### config.mk
export PLATFORM = asap7
export DESIGN_NAME = mem_arbiter
export DESIGN_NICKNAME = d
export VERILOG_FILES = /design/src/rtl/mem_arbiter.sv
export SDC_FILE = /design/constraint.sdc
export NUM_CORES = 1
export LEC_CHECK = 0
export BUFFER_PORTS_ARGS = -buffer_cell BUFx2_ASAP7_75t_R
export CORE_MARGIN = 1
export CORE_UTILIZATION = 55
export CORNER = WC
export CTS_CLUSTER_SIZE = 24
export DETAILED_ROUTE_END_ITERATION = 10
export PLACE_DENSITY_LB_ADDON = 0.08
export SLEW_MARGIN = 10
export SYNTH_ARGS = -nofsm -noshare
export SYNTH_HDL_FRONTEND = slang
export SYNTH_SLANG_ARGS = --single-unit
### constraint.sdc
# times in ps, capacitances in fF
create_clock -name CLK -period 970 [get_ports CLK]
set_input_delay 97 -clock CLK [delete_from_list [all_inputs] [get_ports CLK]]
set_output_delay 97 -clock CLK [all_outputs]
set_load 0.5 [all_outputs]
### src/rtl/mem_arbiter.sv
// Arbitrates the coherence bus data port and two instruction-fetch ports onto one RAM port.
// Optional fetch anti-starvation counter is enabled by defining MEM_ARB_FAIRNESS_EN.
module mem_arbiter #(
  parameter int ADDR_W       = 32,
  parameter int DATA_W       = 32,
  parameter int STARVE_LIMIT = 4
) (
  input  logic                CLK,
  input  logic                RST,
  input  logic                bus_dREN,
  input  logic                bus_dWEN,
  input  logic [ADDR_W-1:0]   bus_daddr,
  input  logic [DATA_W-1:0]   bus_dstore,
  output logic [DATA_W-1:0]   bus_dload,
  output logic                bus_dwait,
  input  logic [1:0]          iREN,
  input  logic [2*ADDR_W-1:0] iaddr,
  output logic [DATA_W-1:0]   iload,
  output logic [1:0]          iwait,
  output logic                ramREN,
  output logic                ramWEN,
  output logic [ADDR_W-1:0]   ramaddr,
  output logic [DATA_W-1:0]   ramstore,
  input  logic [DATA_W-1:0]   ramload,
  input  logic [1:0]          ramstate,
  output logic [1:0]          state_o
);

  typedef enum logic [1:0] {IDLE = 2'd0, DATA = 2'd1, INST = 2'd2} state_e;
  localparam logic [1:0] RAM_ACCESS = 2'd2;
  localparam logic [2:0] STARVE_LIM = 3'(STARVE_LIMIT);

`ifdef MEM_ARB_FAIRNESS_EN
  localparam bit FAIR_EN = 1'b1;
`else
  localparam bit FAIR_EN = 1'b0;
`endif

  state_e            state_q, state_d;
  logic              rr_ptr_q, rr_ptr_d;
  logic              core_q, core_d;
  logic              wr_q, wr_d;
  logic              rd_q, rd_d;
  logic [ADDR_W-1:0] addr_q, addr_d;
  logic [DATA_W-1:0] store_q, store_d;
  logic [DATA_W-1:0] dload_q, dload_d;
  logic [DATA_W-1:0] iload_q, iload_d;
  logic [2:0]        starve_q, starve_d;

  logic pick_k;
  logic fetch_first;

  assign state_o  = state_q;
  assign ramaddr  = addr_q;
  assign ramstore = store_q;

  // With both cores asking, the core that was not served last wins.
  assign pick_k      = (&iREN) ? ~rr_ptr_q : iREN[1];
  assign fetch_first = FAIR_EN && (starve_q >= STARVE_LIM) && (|iREN);

  always_comb begin
    state_d   = state_q;
    rr_ptr_d  = rr_ptr_q;
    core_d    = core_q;
    wr_d      = wr_q;
    rd_d      = rd_q;
    addr_d    = addr_q;
    store_d   = store_q;
    dload_d   = dload_q;
    iload_d   = iload_q;
    starve_d  = starve_q;
    ramREN    = 1'b0;
    ramWEN    = 1'b0;
    bus_dwait = 1'b1;
    iwait     = 2'b11;
    bus_dload = dload_q;
    iload     = iload_q;

    case (state_q)
      IDLE: begin
        if ((bus_dREN || bus_dWEN) && !fetch_first) begin
          state_d = DATA;
          addr_d  = bus_daddr;
          store_d = bus_dstore;
          wr_d    = bus_dWEN;
          rd_d    = bus_dREN & ~bus_dWEN;
        end else if (|iREN) begin
          state_d  = INST;
          core_d   = pick_k;
          addr_d   = pick_k ? iaddr[ADDR_W +: ADDR_W] : iaddr[0 +: ADDR_W];
          starve_d = 3'd0;
        end
      end
      DATA: begin
        ramWEN = wr_q;
        ramREN = rd_q;
        if (!bus_dREN && !bus_dWEN) begin
          state_d = IDLE;
        end else if (ramstate == RAM_ACCESS) begin
          bus_dwait = 1'b0;
          bus_dload = ramload;
          dload_d   = ramload;
          state_d   = IDLE;
          if (FAIR_EN && (|iREN) && (starve_q != 3'd7)) starve_d = starve_q + 3'd1;
        end
      end
      INST: begin
        ramREN = 1'b1;
        if (!iREN[core_q]) begin
          state_d = IDLE;
        end else if (ramstate == RAM_ACCESS) begin
          iwait[core_q] = 1'b0;
          iload         = ramload;
          iload_d       = ramload;
          rr_ptr_d      = core_q;
          state_d       = IDLE;
        end
      end
      default: state_d = IDLE;
    endcase
  end

  always_ff @(posedge CLK) begin
    if (RST) begin
      state_q  <= IDLE;
      rr_ptr_q <= 1'b0;
      core_q   <= 1'b0;
      wr_q     <= 1'b0;
      rd_q     <= 1'b0;
      addr_q   <= '0;
      store_q  <= '0;
      dload_q  <= '0;
      iload_q  <= '0;
      starve_q <= 3'd0;
    end else begin
      state_q  <= state_d;
      rr_ptr_q <= rr_ptr_d;
      core_q   <= core_d;
      wr_q     <= wr_d;
      rd_q     <= rd_d;
      addr_q   <= addr_d;
      store_q  <= store_d;
      dload_q  <= dload_d;
      iload_q  <= iload_d;
      starve_q <= starve_d;
    end
  end

endmodule
==> results list, run 1 <==
- Final period demand of the worst path: 738.8 ps
* CTS H-Tree Depth: 4
- Sum of negative setup slack: 0 ps
* Routed wire per std cell: 1.976 um
- The number of slew-limit violations in the final report was 0.
- For this configuration, the core starts out at a cell density of 0.5571.
- Post-synth design cell area: 106.0 um^2
- Most used flip-flop cell after synthesis: DFFHQNx1_ASAP7_75t_R
- The clock arrives with 8.895 ps of skew.
- 303 I/O pins were placed.
- Total power density per cell area: roughly 2700 mW/mm^2
- Clock tree from TritonCTS: done
- Together, buffers and inverters on the worst path number 2.
* Synthesized instance count: 856
* Number of DRC markers in iteration 0: 214
- Maximum number of pins on one net before global-route repair: 66
- Of the total power, the clock network draws 0.385.
* Site Rows: 51
- For this run, the top clock speed supported by timing is 1.353 GHz.
- Overall Global Routing Usage: 0.1101
* CTS Root Buffer Type: BUFx4_ASAP7_75t_R
- Before CTS, the worst setup slack after placement is 331.2 ps.
* Aggregate global routing overflow: 0
- The floorplan step defined a die boundary enclosing ~250 um^2.
- Walking the worst path, the cells encountered are AND2x2 > AO21x2 > NAND2x2 > BUFx6f > OA21x2 > BUFx2.
- Cell class contributing the biggest share of worst-path delay: simple AND/OR/NAND/NOR gates
* Crit path largest cell delay: 112 ps
- Share of final-layout standard cells stronger than drive strength 1: 0.5440
- The setup path with the least slack is of type reg -> out.
- Required time worst endpoint: 873 ps
- Cts repair resizes: 0
- From synthesis to final layout, the design area changed by 18.66%.
- Hold repair after CTS inserted 0 buffers.
- Ant. Diodes: 0
- Clk Latency, worst-skew pair: 124 ps
- Final setup viols: 0
- Ranked by total cell area, the synthesized netlist is headed by DFFHQNx1_ASAP7_75t_R (37%), AO21x1_ASAP7_75t_R (8.2%), OA211x2_ASAP7_75t_R (7.1%), OA31x2_ASAP7_75t_R (6.6%), OA21x2_ASAP7_75t_R (6.4%).
- Worst-case clock buffer depth: 2
- The internal power of the cells totals 245.6 uW.
* Routed wire length: 2312 um
- Measured along the x axis, the die boundary spans 15.89 um.
- Share of the clock period used by the worst path after layout: 0.7617
* Remaining design rule violation count: 0
- The run finished with clean final reports.
* Share of Yosys cell area claimed by the top area cell type: 0.3685
- Sort of element at the start of the critical path: register
- Detailed routing inserted a total of 7,917 vias.
- Buffers inserted during post-CTS setup optimization: 0
* Post-route worst hold slack: 21.80 ps
- Setup repair after global routing left no endpoint under its margin.
- Net switching power of the design: just under 90 uW
- The wire-length estimate of the detail-placed layout is 1699 um.
- The average instance in the mapped netlist occupies 0.1239 um^2.
* Switching Share: 0.2593
- For the pin with the worst max-slew slack, the measured transition is 265.1 ps.
- Measured along the y axis, the die boundary spans 15.89 um.
* Core Region: ~190 um^2
- In the routed layout, each cell is associated on average with a via count of 6.767.
- Final Util: 0.6610
- Placed Instance Area: 120.5 um^2
- Top cells by count, synth: DFFHQNx1_ASAP7_75t_R (134), INVx1_ASAP7_75t_R (103), AO21x1_ASAP7_75t_R (100)
- Async set-or-reset flop fraction in the synthesized netlist: 0
- Finished layout cell area: approximately 130 um^2
- Count of cell types in the netlist: 25
- Of all cell types, the one taking the most synthesized area is DFFHQNx1_ASAP7_75t_R.
- Cell with the biggest individual delay on the critical path: NAND2x2_ASAP7_75t_R
- Register share of total power: 0.430
* Leakage dissipation: around 1700 nW
- CTS saw 134 sinks.
* Most frequent cell after synthesis: DFFHQNx1_ASAP7_75t_R
- Arrival time at the worst endpoint: 642 ps
- The net count of the finished layout is approximately 1,200.
- Synthesis inferred 134 register bits.
- Clock-pin slew was measured on the worst setup and hold paths at roughly 25 ps.
- The worst setup path is captured at a primary output.
- Proportion of synthesized chip area in sequential cells: 0.3685
- Across the VDD grid, the largest voltage drop is 1.159 mV.
- The share of total power dissipated in combinational logic is 0.185.
- The via count of the first global-routing pass was 7,627.
* Count of final hold-check violations: 0
* Worst-case setup margin in the final layout: 231.2 ps
- For this run, the number of Yosys warnings is 1.
- The first global-routing pass estimated 3560 um of wire.
* PortBufs: 302
- MaxCap Viol Count: 0
- Peak fanout along the critical path: 38
- The min-delay analysis places its worst path in the category in -> reg.
- Detailed-router iteration count before antenna repair: 4
- Measured against its own limit, the worst slew margin works out to 0.1714.
- Total clock buffers created by CTS: 17
* Number of nets still failing antenna checks after routing: 0
- Post-synth net total: 1,024
- Routability-driven placement congestion ratio: 0.5667
[metal layers]
layer | GRT usage | share of wire | up-vias | routed length (um)
M4 | 0.07763 | 0.15 | 190 | 340
M3 | 0.1941 | 0.42 | 527 | 973
M2 | 0.2194 | 0.34 | 3975 | 792
M5 | 0.05758 | 0.089 | 2 | 206
M6 | 0 | 0 | 0 | 0
M7 | 0 | 0 | - | 0
M1 | - | - | 3223 | -
[registers in the layout, summed over array words and instances, names as in the netlist]
| signal | flops |
|---|---|
| ramstore | 32 |
| wr_q | 1 |
| dload_q | 32 |
| core_q | 1 |
| rd_q | 1 |
| state_o | 2 |
| rr_ptr_q | 1 |
| iload_q | 32 |
| ramaddr | 32 |
[power groups by stage]
stage	logic [mW]	clock network, mW	registers (mW)
floorplan	0.0444	0	0.147
finish	0.0616	0.129	0.144
detailed placement	0.0619	0	0.148
global route	0.0650	0.135	0.144
global placement	0.0617	0	0.148
CTS	0.0621	0.130	0.144
[layout make-up]
type	count	area, um^2
clock inverter	12	1.341
timing repair buffer	312	22.89
tap	102	2.974
inverter	105	4.680
sequential	134	39.07
fill	1116	64.53
clock buffer	20	3.995
multi-input combinational	485	50.87
[cells by family (layout without fill, tap and decap cells)]
group / Yosys count / count (layout) / share of synthesized area
and+or+nand+nor: 182 / 182 / 0.1521
AOI/OAI and AO/OA: 303 / 303 / 0.3277
buffers and inverters: 237 / 449 / 0.1518
DFF: 134 / 134 / 0.3685
[worst paths after layout]
check | slack, ps | cells past startpoint | from | end
min | 22 | 2 | bus_dstore[17] | ramstore[17]$_SDFFE_PP0P_
max reg2reg | 337 | 5 | state_o[1]$_SDFFE_PP0P_ | ramaddr[9]$_SDFFE_PP0P_
max | 231 | 6 | core_q$_SDFFE_PP0P_ | iload[7]
min reg2reg | 102 | 2 | wr_q$_SDFFE_PP0P_ | wr_q$_SDFFE_PP0P_
[placed cells by master, fill, tap and decap left out]
master / Yosys / layout
OA211x2_ASAP7_75t_R: 65 / 65
AO221x1_ASAP7_75t_R: 1 / 1
AND5x1_ASAP7_75t_R: 1 / 1
BUFx5_ASAP7_75t_R: 0 / 1
BUFx24_ASAP7_75t_R: 0 / 1
AND4x1_ASAP7_75t_R: 1 / 1
INVx5_ASAP7_75t_R: 0 / 5
OA21x2_ASAP7_75t_R: 66 / 66
AND2x2_ASAP7_75t_R: 35 / 35
INVx1_ASAP7_75t_R: 103 / 102
AND3x1_ASAP7_75t_R: 66 / 66
DFFHQNx1_ASAP7_75t_R: 134 / 134
BUFx10_ASAP7_75t_R: 0 / 16
NOR2x1_ASAP7_75t_R: 34 / 34
OAI21x1_ASAP7_75t_R: 2 / 2
OA31x2_ASAP7_75t_R: 32 / 32
OR4x1_ASAP7_75t_R: 3 / 3
INVx4_ASAP7_75t_R: 1 / 1
AO32x1_ASAP7_75t_R: 2 / 2
BUFx4_ASAP7_75t_R: 0 / 1
NAND2x2_ASAP7_75t_R: 2 / 2
BUFx3_ASAP7_75t_R: 35 / 2
AOI21x1_ASAP7_75t_R: 34 / 34
BUFx2_ASAP7_75t_R: 79 / 309
BUFx6f_ASAP7_75t_R: 18 / 1
OR2x2_ASAP7_75t_R: 33 / 33
INVx6_ASAP7_75t_R: 0 / 1
AO21x1_ASAP7_75t_R: 100 / 100
CKINVDCx6p67_ASAP7_75t_R: 0 / 1
NAND2x1_ASAP7_75t_R: 7 / 7
INVx2_ASAP7_75t_R: 1 / 1
AO21x2_ASAP7_75t_R: 1 / 1
INVx3_ASAP7_75t_R: 0 / 6
BUFx4f_ASAP7_75t_R: 0 / 1
[metrics by stage]
| stage | std cells | total power [mW] |
|---|---|---|
| floorplan | 856 | 0.1919 |
| global placement | 1138 | 0.2095 |
| detailed placement | 1138 | 0.2097 |
| global route | 1170 | 0.3436 |
| finish | 1170 | 0.3339 |
| CTS | 1170 | 0.3356 |
Power figures use the tool's default switching activity.
==> run 2, diff against run 1 <==
--- a/config.mk
+++ b/config.mk
@@ -5,9 +5,10 @@
 export SDC_FILE = /design/constraint.sdc
 export NUM_CORES = 1
 export LEC_CHECK = 0
+export ABC_AREA = 1
 export BUFFER_PORTS_ARGS = -buffer_cell BUFx2_ASAP7_75t_R
 export CORE_MARGIN = 1
-export CORE_UTILIZATION = 55
+export CORE_UTILIZATION = 48
 export CORNER = WC
 export CTS_CLUSTER_SIZE = 24
 export DETAILED_ROUTE_END_ITERATION = 10
==> constraint.sdc (replaced) <==
# times in ps, capacitances in fF
create_clock -name CLK -period 660 [get_ports CLK]
set_input_delay 66 -clock CLK [delete_from_list [all_inputs] [get_ports CLK]]
set_output_delay 66 -clock CLK [all_outputs]
set_load 0.5 [all_outputs]
==> run 2 against run 1 <==
Compared with the run above: cell area up 30%; critical endpoint is now iload[1]; final cell count increased by 34%; worst setup slack got worse by 200 ps; worst hold slack got worse by 18 ps; first-iteration DRC count fell by 37%; clock-buffer cell count is 2 higher; synthesized area up 19%; power increased by 72%; combinational power up 110%.
==> results list, run 2 <==
* Outcome: complete, no violations
* Post-synthesis adder-cell area fraction: 0 (unchanged)
- Final period demand of the worst path: 630.2 ps
- The number of distinct library cells after synthesis was 26 (+4.0%).
- Setup clock skew after layout: 7.972 ps (-0.9226 ps)
- The worst slew margin relative to its limit was 0.1762 (+0.004734).
* Aggregate global routing overflow: 0 (unchanged)
* Number of DRC markers in iteration 0: 135 (-37%)
- Among all flip-flop cells after synthesis, the most frequent one is DFFHQNx1_ASAP7_75t_R.
* Height of the die: 18.18 um (+14%)
* Max-slew violation count: 0 (unchanged)
- The overall track demand over capacity in global routing was 0.1007 (-0.009403).
- Net switching power of the design: 163.9 uW (+89%)
- Class of the tightest hold or removal check: in -> reg
- The sequential power share came to 0.367 (-0.063).
- The first-pass detailed-route iteration total is 4 (unchanged).
* Total half-perimeter wirelength after legalization and detailed placement: 2015 um (+19%)
- Buffers inserted during post-CTS setup optimization: 0 (unchanged)
* Fraction of the mapped netlist area in simple logic gates: 0.2749 (+0.1228)
* Depth of the most critical reg-to-reg path: 6 (+1)
- MaxCap Viol Count: 0 (unchanged)
* Int Power: 406.9 uW (+66%)
* Xor/xnor share of the synthesized area: 0 (unchanged)
* Most frequent cell after synthesis: INVx1_ASAP7_75t_R
- Comb pwr share: 0.231 (+0.046)
- Number of nets still failing antenna checks after routing: 0 (unchanged)
* Worst Hold Depth: 4 (+2)
- The area of the core region was 257.2 um^2 (+35%).
* Site Rows: 59 (+16%)
* IO Count: 303 (unchanged)
- Finished layout cell area: 163.7 um^2 (+30%)
- In this run the clock root is driven by a BUFx4_ASAP7_75t_R.
- PortBufs: 302 (unchanged)
- The longest individual stage delay on the worst path was 135 ps (+22 ps).
- Among all stages on the critical path, the largest delay is contributed by DFFHQNx2_ASAP7_75t_R.
- The fraction of layout cells with a size suffix above 1 was 0.4175 (-0.1265).
- The number of warnings issued by yosys was 1 (unchanged).
- Final cell count without fillers: 1,572 (+34%)
- Worst-case clock buffer depth: 2 (unchanged)
* Area occupied by multi-input gates: 69.09 um^2 (+36%)
- Cells traversed along the worst timing path: NAND2x2 > NOR2x2 > BUFx6f > NAND3x1 > NAND2x1 > BUFx2
- Post-synth design cell area: 125.7 um^2 (+19%)
* CTS H-Tree Depth: 4 (unchanged)
- The clock slew at the register clock pins of the worst setup and hold paths is 24 ps (about the same).
- Peak fanout along the critical path: 34 (-11%)
- The setup slack after layout was 29.84 ps (-201.3 ps).
* Final setup viols: 0 (unchanged)
- The final layout net count is 1,609 (+32%).
- Placed Instances: 1,394 (+22%)
- Storage element area: 39.10 um^2 (about the same)
- The signal arrival time at the worst endpoint came to 564 ps (-78 ps).
- Async set-or-reset flop fraction in the synthesized netlist: 0 (unchanged)
* Compound-gate portion of the synthesized area: 0.2748 (-0.05286)
- Cell taking the most area after synthesis: DFFHQNx1_ASAP7_75t_R
* Maximum number of pins on one net before global-route repair: 66 (unchanged)
- Leading cell types in the layout, fill and taps excluded: BUFx2_ASAP7_75t_R (451), INVx1_ASAP7_75t_R (232), NAND2x1_ASAP7_75t_R (167)
* Routed wire per std cell: 1.740 um (-12%)
* Sum of negative setup slack: 0 ps (unchanged)
- The wire length of the first global-routing pass was 4280 um (+20%).
- The clock group share of total power came to 0.403 (+0.018).
- STA classifies the critical path startpoint as a register.
* Die area: 330.6 um^2 (+31%)
- Placed Instance Area: 146.0 um^2 (+21%)
- Ant. Diodes: 0 (unchanged)
- Critical Path Sink Type: primary output
- The number of gates on the worst path with buffers counted was 6 (unchanged).
* Clock sinks: 134 (unchanged)
* Starting Density: 0.4887 (-0.06837)
- The die span in x was 18.18 um (+14%).
- Total power density per cell area: 3499 mW/mm^2 (+32%)
- Post-synth net total: 1,193 (+17%)
- The share of Yosys cell area claimed by the top area cell type was 0.3109 (-0.05762).
- Top cells by count, synth: INVx1_ASAP7_75t_R (232), NAND2x1_ASAP7_75t_R (167), AOI21x1_ASAP7_75t_R (164)
- Cell types occupying the most area after synthesis: DFFHQNx1_ASAP7_75t_R (31%), AOI21x1_ASAP7_75t_R (15%), NAND2x1_ASAP7_75t_R (12%), OAI21x1_ASAP7_75t_R (9.4%), INVx1_ASAP7_75t_R (8.1%)
- Unrepaired setup endpoints after global routing: false
* Post-route worst hold slack: 3.911 ps (-17.89 ps)
- In this design, the largest share of critical-path delay is due to simple AND/OR/NAND/NOR gates.
- The switching share of power came to 0.2862 (+0.02688).
- Required time worst endpoint: 594 ps (-279 ps)
- The synthesized netlist cell count was 1,025 (+20%).
* Leakage dissipation: 1950 nW (+13%)
* Share of the clock period used by the worst path after layout: 0.9548
* Final Util: 0.6364 (-0.02464)
* Peak supply drop: 1.778 mV (+53%)
* Remaining design rule violation count: 0 (unchanged)
* Most common cell after layout, fill and taps aside: BUFx2_ASAP7_75t_R
* Fmax: 1.587 GHz
* Layout overhead on the synthesized area: 30.22%
- Placement-stage worst setup slack: 144.6 ps (-186.6 ps)
- The number of buffers and inverters on the critical path was 2 (unchanged).
* Routed vias/inst: 5.959 (-12%)
- Final Power: 572.7 uW (+72%)
- The via count of the first global-routing pass was 8,959 (+17%).
- Detailed-route via count: 9,368 (+18%)
- Proportion of synthesized chip area in sequential cells: 0.3109 (-0.05762)
* Measured slew at the worst slew-check pin: 263.6 ps (-1.515 ps)
* Routability-driven placement congestion ratio: 0.5573 (-1.7%)
- The number of buffers created by CTS was 17 (unchanged).
- Count of final hold-check violations: 0 (unchanged)
* Clk Latency, worst-skew pair: 123 ps (about the same)
- The flip-flop and latch count after synthesis is 134 (unchanged).
- Mean area per synthesized cell: 0.1226 um^2 (-1.0%)
- After synthesis, the largest family of logic cells by area is simple AND/OR/NAND/NOR gates.
- Clock tree from TritonCTS: done
* Fill count: 1,431 (+28%)
* Worst setup path category: reg -> out
- The total wirelength of the detailed-routed design came to 2736 um (+18%).
run 2: cell count changes after synthesis, sizes merged, moves of 99 or more:
cell   previous run  this run
AO21            101         1
AOI21            34       164
INV             105       238
NAND2             9       171
OAI21             2       101
run 2: logic make-up (layout without fill, tap and decap cells):
family / Yosys count / in the layout
buffers and inverters: 305 / 734
AO/OA/AOI/OAI: 300 / 300
AND/OR/NAND/NOR: 286 / 286
flip-flops: 134 / 134
run 2: power by group through the flow:
stage / Combinational [mW] / Clock [mW] / Sequential [mW]
4_1_cts: 0.133 / 0.234 / 0.210
3_5_place_dp: 0.120 / 0 / 0.216
5_1_grt: 0.139 / 0.240 / 0.210
3_3_place_gp: 0.119 / 0 / 0.216
2_1_floorplan: 0.0860 / 0 / 0.215
6_report: 0.132 / 0.231 / 0.210
run 2: per-layer routing:
metal | global-route usage | vias up | wire length [um]
M5 | 0.03251 | 2 | 156
M7 | 0 | - | 0
M2 | 0.2215 | 4722 | 1030
M6 | 0 | 0 | 0
M1 | - | 3955 | -
M3 | 0.1912 | 507 | 1232
M4 | 0.05022 | 182 | 316
run 2: path summary, 6_finish.rpt:
path | from | endpoint | slack, ps
min reg2reg | dload_q[5]$_SDFF_PP0_ | dload_q[5]$_SDFF_PP0_ | 93
max reg2reg | state_o[0]$_SDFFE_PP0P_ | ramaddr[12]$_SDFFE_PP0P_ | 207
min | bus_daddr[6] | ramaddr[6]$_SDFFE_PP0P_ | 4
max | state_o[0]$_SDFFE_PP0P_ | iload[1] | 30
run 2: what timing repair did:
| action | CTS | global route |
|---|---|---|
| hold buffers | 141 | 5 |
| endpoints found under the setup margin | 0 | 22 |
| resized for setup | 0 | 3 |
| hold endpoints to repair | 128 | 5 |
run 2: tightest hold or removal path, cell delays in order:
cell	delay, ps
BUFx2_ASAP7_75t_R	25
NAND2x1_ASAP7_75t_R	15
AND2x2_ASAP7_75t_R	29
AOI21x1_ASAP7_75t_R	13
run 2: cell type report:
cell class	count	share of cell area
clock buffer	22	0.03198
clock inverter	10	0.01060
inverter	238	0.06503
multi-input combinational	586	0.4221
sequential	134	0.2389
tap	118	0.02102
timing repair buffer	464	0.2103
==> run 3, diff against run 2 <==
--- a/config.mk
+++ b/config.mk
@@ -5,10 +5,9 @@
 export SDC_FILE = /design/constraint.sdc
 export NUM_CORES = 1
 export LEC_CHECK = 0
-export ABC_AREA = 1
 export BUFFER_PORTS_ARGS = -buffer_cell BUFx2_ASAP7_75t_R
 export CORE_MARGIN = 1
-export CORE_UTILIZATION = 48
+export CORE_UTILIZATION = 47
 export CORNER = WC
 export CTS_CLUSTER_SIZE = 24
 export DETAILED_ROUTE_END_ITERATION = 10
==> constraint.sdc (replaced) <==
# times in ps, capacitances in fF
create_clock -name CLK -period 660 [get_ports CLK]
set_input_delay 66 -clock CLK [delete_from_list [all_inputs] [get_ports CLK]]
set_output_delay 66 -clock CLK [all_outputs]
set_load 5 [all_outputs]
==> run 3 against run 2 <==
Compared with the run above: die area shrank 12%; global-route usage grew 0.47 points; maximum frequency is essentially flat; combinational power shrank 5%; non-clock buffer count shrank 16; clock-buffer cell count shrank 3; final cell count shrank 16%; sequential cell count is the same; sequential power is essentially flat; power shrank 6.7%; register-to-register slack gained 4 ps; via count shrank 8.4%; critical path type unchanged; largest power group is now sequential cells.
==> results list, run 3 (same netlist as run 1, synthesis figures left out) <==
- Outcome: complete, no violations
- The sum of net half-perimeters after detailed placement was 1780 um (-12%).
- Fmax: 1.587 GHz (about the same)
- Post-route worst hold slack: 6.201 ps (+2.290 ps)
* Leading cell types in the layout, fill and taps excluded: BUFx2_ASAP7_75t_R (442), DFFHQNx1_ASAP7_75t_R (134), INVx1_ASAP7_75t_R (102)
* Placed Instances: 1,152 (-17%)
* Length of routed wiring on M2: 929 um (-9.8%)
* Register share of total power: 0.395 (+0.028)
* Starting Density: 0.4774 (-0.01130)
- Overall Global Routing Usage: 0.1054 (+0.004680)
* Remaining design rule violation count: 0 (unchanged)
- Via count of the first global-routing pass: 8,209 (-8.4%)
* Core Region: 222.1 um^2 (-14%)
- The number of clock sinks seen by CTS is 134 (unchanged).
- The final core area utilization came to 0.6155 (-0.02087).
- The die outline height is 17.02 um (-6.4%).
- Site Rows: 55 (-6.8%)
* CTS Root Buffer Type: BUFx4_ASAP7_75t_R
- Critical Path Sink Type: primary output
* Peak supply drop: 1.772 mV (-0.36%)
- Leaving out fill and tap cells, the most frequent cell in the layout is BUFx2_ASAP7_75t_R.
- The reported max-cap violation count was 0 (unchanged).
* Final period demand of the worst path: 630.0 ps (-0.1859 ps)
- The clock slew at the register clock pins of the worst setup and hold paths was 23 ps (about the same).
* Sum of negative setup slack: 0 ps (unchanged)
- Int Power: 374.1 uW (-8.1%)
* Placed Instance Area: 121.2 um^2 (-17%)
- Cts repair resizes: 0 (unchanged)
* Share of the clock period used by the worst path after layout: 0.9545 (about the same)
- Walking the worst path, the cells encountered are INVx2 > AND5x1 > BUFx6f > NOR2x1 > OR2x2 > BUFx2.
- The non-filler instance count after layout was 1,314 (-16%).
- Clock group share of total power: 0.370 (-0.033)
* Detailed-route via count: 8,579 (-8.4%)
- Comb pwr share: 0.235 (+0.004)
- The worst setup path is launched from a register.
- The final layout net count was 1,359 (-16%).
- Detailed-router iteration count before antenna repair: 4 (unchanged)
* Unrepaired setup endpoints after global routing: false
* Total power density per cell area: 3907 mW/mm^2 (+12%)
- Routability-driven placement congestion ratio: 0.5589 (+0.29%)
* Class of the tightest hold or removal check: in -> reg
- Worst setup path category: reg -> out
- Die area: 289.7 um^2 (-12%)
* Number of nets still failing antenna checks after routing: 0 (unchanged)
- The switching power total is 158.2 uW (-3.5%).
- The wire length of the first global-routing pass was 3925 um (-8.3%).
- The number of slew-limit violations in the final report is 0 (unchanged).
* Aggregate global routing overflow: 0 (unchanged)
- Routed vias/inst: 6.529 (+9.6%)
* Buffers inserted during post-CTS setup optimization: 0 (unchanged)
- The number of inserted filler cells in the final layout came to 1,223 (-15%).
* Ant. Diodes: 0 (unchanged)
* Switching Share: 0.2962 (+0.009992)
- Routed wire per std cell: 1.947 um (+12%)
* PortBufs: 302 (unchanged)
- Maximum number of pins on one net before global-route repair: 67 (+1.5%)
- The number of endpoints with negative hold slack in the final report came to 0 (unchanged).
- The worst setup skew after layout was 7.068 ps (-0.9041 ps).
- The M4 wire length is 333 um (+5.4%).
* Layout overhead on the synthesized area: 28.93%
- Final setup viols: 0 (unchanged)
- Share of final-layout standard cells stronger than drive strength 1: 0.5955 (+0.1780)
* Required time worst endpoint: 594 ps (about the same)
- The maximum fanout encountered on the critical timing path was 65 (+91%).
- The number of buffers on the longest clock path was 2 (unchanged).
- Leakage dissipation: 1874 nW (-3.9%)
* Clock tree from TritonCTS: done
- Arrival time at the worst endpoint: 564 ps (about the same)
- The largest individual stage delay along the critical path comes from the cell DFFHQNx1_ASAP7_75t_R.
- Total clock buffers created by CTS: 17 (unchanged)
- Crit path largest cell delay: 112 ps (-23 ps)
- The final design instance area without fill is 136.7 um^2 (-16%).
- The depth of the CTS H-tree is 4 (unchanged).
- Number of DRC markers in iteration 0: 136 (+0.74%)
- The clock latency on the worst-skew pair came to 121 ps (-2 ps).
* IO Count: 303 (unchanged)
- The worst slew margin relative to its limit came to 0.1868 (+0.01069).
* Routed wire length: 2559 um (-6.5%)
- The transition time at the pin with the least slew margin was 260.2 ps (-3.420 ps).
- Horizontal die dimension: 17.02 um (-6.4%)
* M3 wire length: 1145 um (-7.1%)
## run 3: cell types whose count changed in the layout (fill, tap and decap cells not counted), sizes merged, moves of 32 or more
cell | before | now
OA211 | 0 | 65
OR2 | 0 | 33
NAND2 | 171 | 9
OAI21 | 101 | 2
OA21 | 33 | 66
AOI21 | 164 | 34
AO21 | 1 | 101
OA31 | 0 | 32
AND3 | 2 | 66
INV | 245 | 115
NAND3 | 65 | 0
## run 3: power groups by stage
stage	clock network [mW]	registers, mW	logic (mW)
final	0.198	0.211	0.125
after global routing	0.207	0.211	0.131
after CTS	0.200	0.211	0.124
after detailed placement	0	0.217	0.114
after global placement	0	0.217	0.114
after floorplan	0	0.217	0.0867
## run 3: repair_timing
action,CTS,global route
hold endpoints to repair,94,17
hold buffers,109,21
setup endpoints to repair,0,0
## run 3: per-stage QoR
step                worst slack (ps)  total power [mW]
floorplan                      228.4            0.3033
global placement               164.8            0.3308
detailed placement             164.9            0.3308
CTS                            30.23            0.5351
global route                   4.880            0.5493
finish                         30.03            0.5342
## run 3: final cells by class
type | count | area [um^2] | share of cell area
clock buffer | 19 | 4.010 | 0.02933
timing repair buffer | 448 | 32.89 | 0.2406
inverter | 105 | 4.680 | 0.03423
clock inverter | 13 | 1.983 | 0.01450
multi-input combinational | 485 | 50.87 | 0.3721
tap | 110 | 3.208 | 0.02346
sequential | 134 | 39.07 | 0.2858
## run 3: final timing paths
check,from,slack (ps),depth (start not counted),to
setup reg to reg,state_o[1]$_SDFFE_PP0P_,211,6,ramaddr[6]$_SDFFE_PP0P_
hold reg to reg,rd_q$_SDFFE_PP0P_,110,2,rd_q$_SDFFE_PP0P_
hold / removal,iaddr[4],6,3,ramaddr[4]$_SDFFE_PP0P_
setup / recovery,state_o[0]$_SDFFE_PP0P_,30,6,bus_dload[25]
## run 3: worst max-delay path: cells and delay by family (launching register included)
family	cells	cell delay, ps
buffers and inverters	3	157
AND/OR/NAND/NOR	3	154
flip-flops	1	112
## run 3: metal layers
layer,global-route usage,vias to the layer above,share of wire
M5,0.04370,0,0.058
M7,0,-,0
M1,-,3495,-
M6,0,0,0
M2,0.2163,4333,0.36
M3,0.1982,567,0.45
M4,0.06273,184,0.13
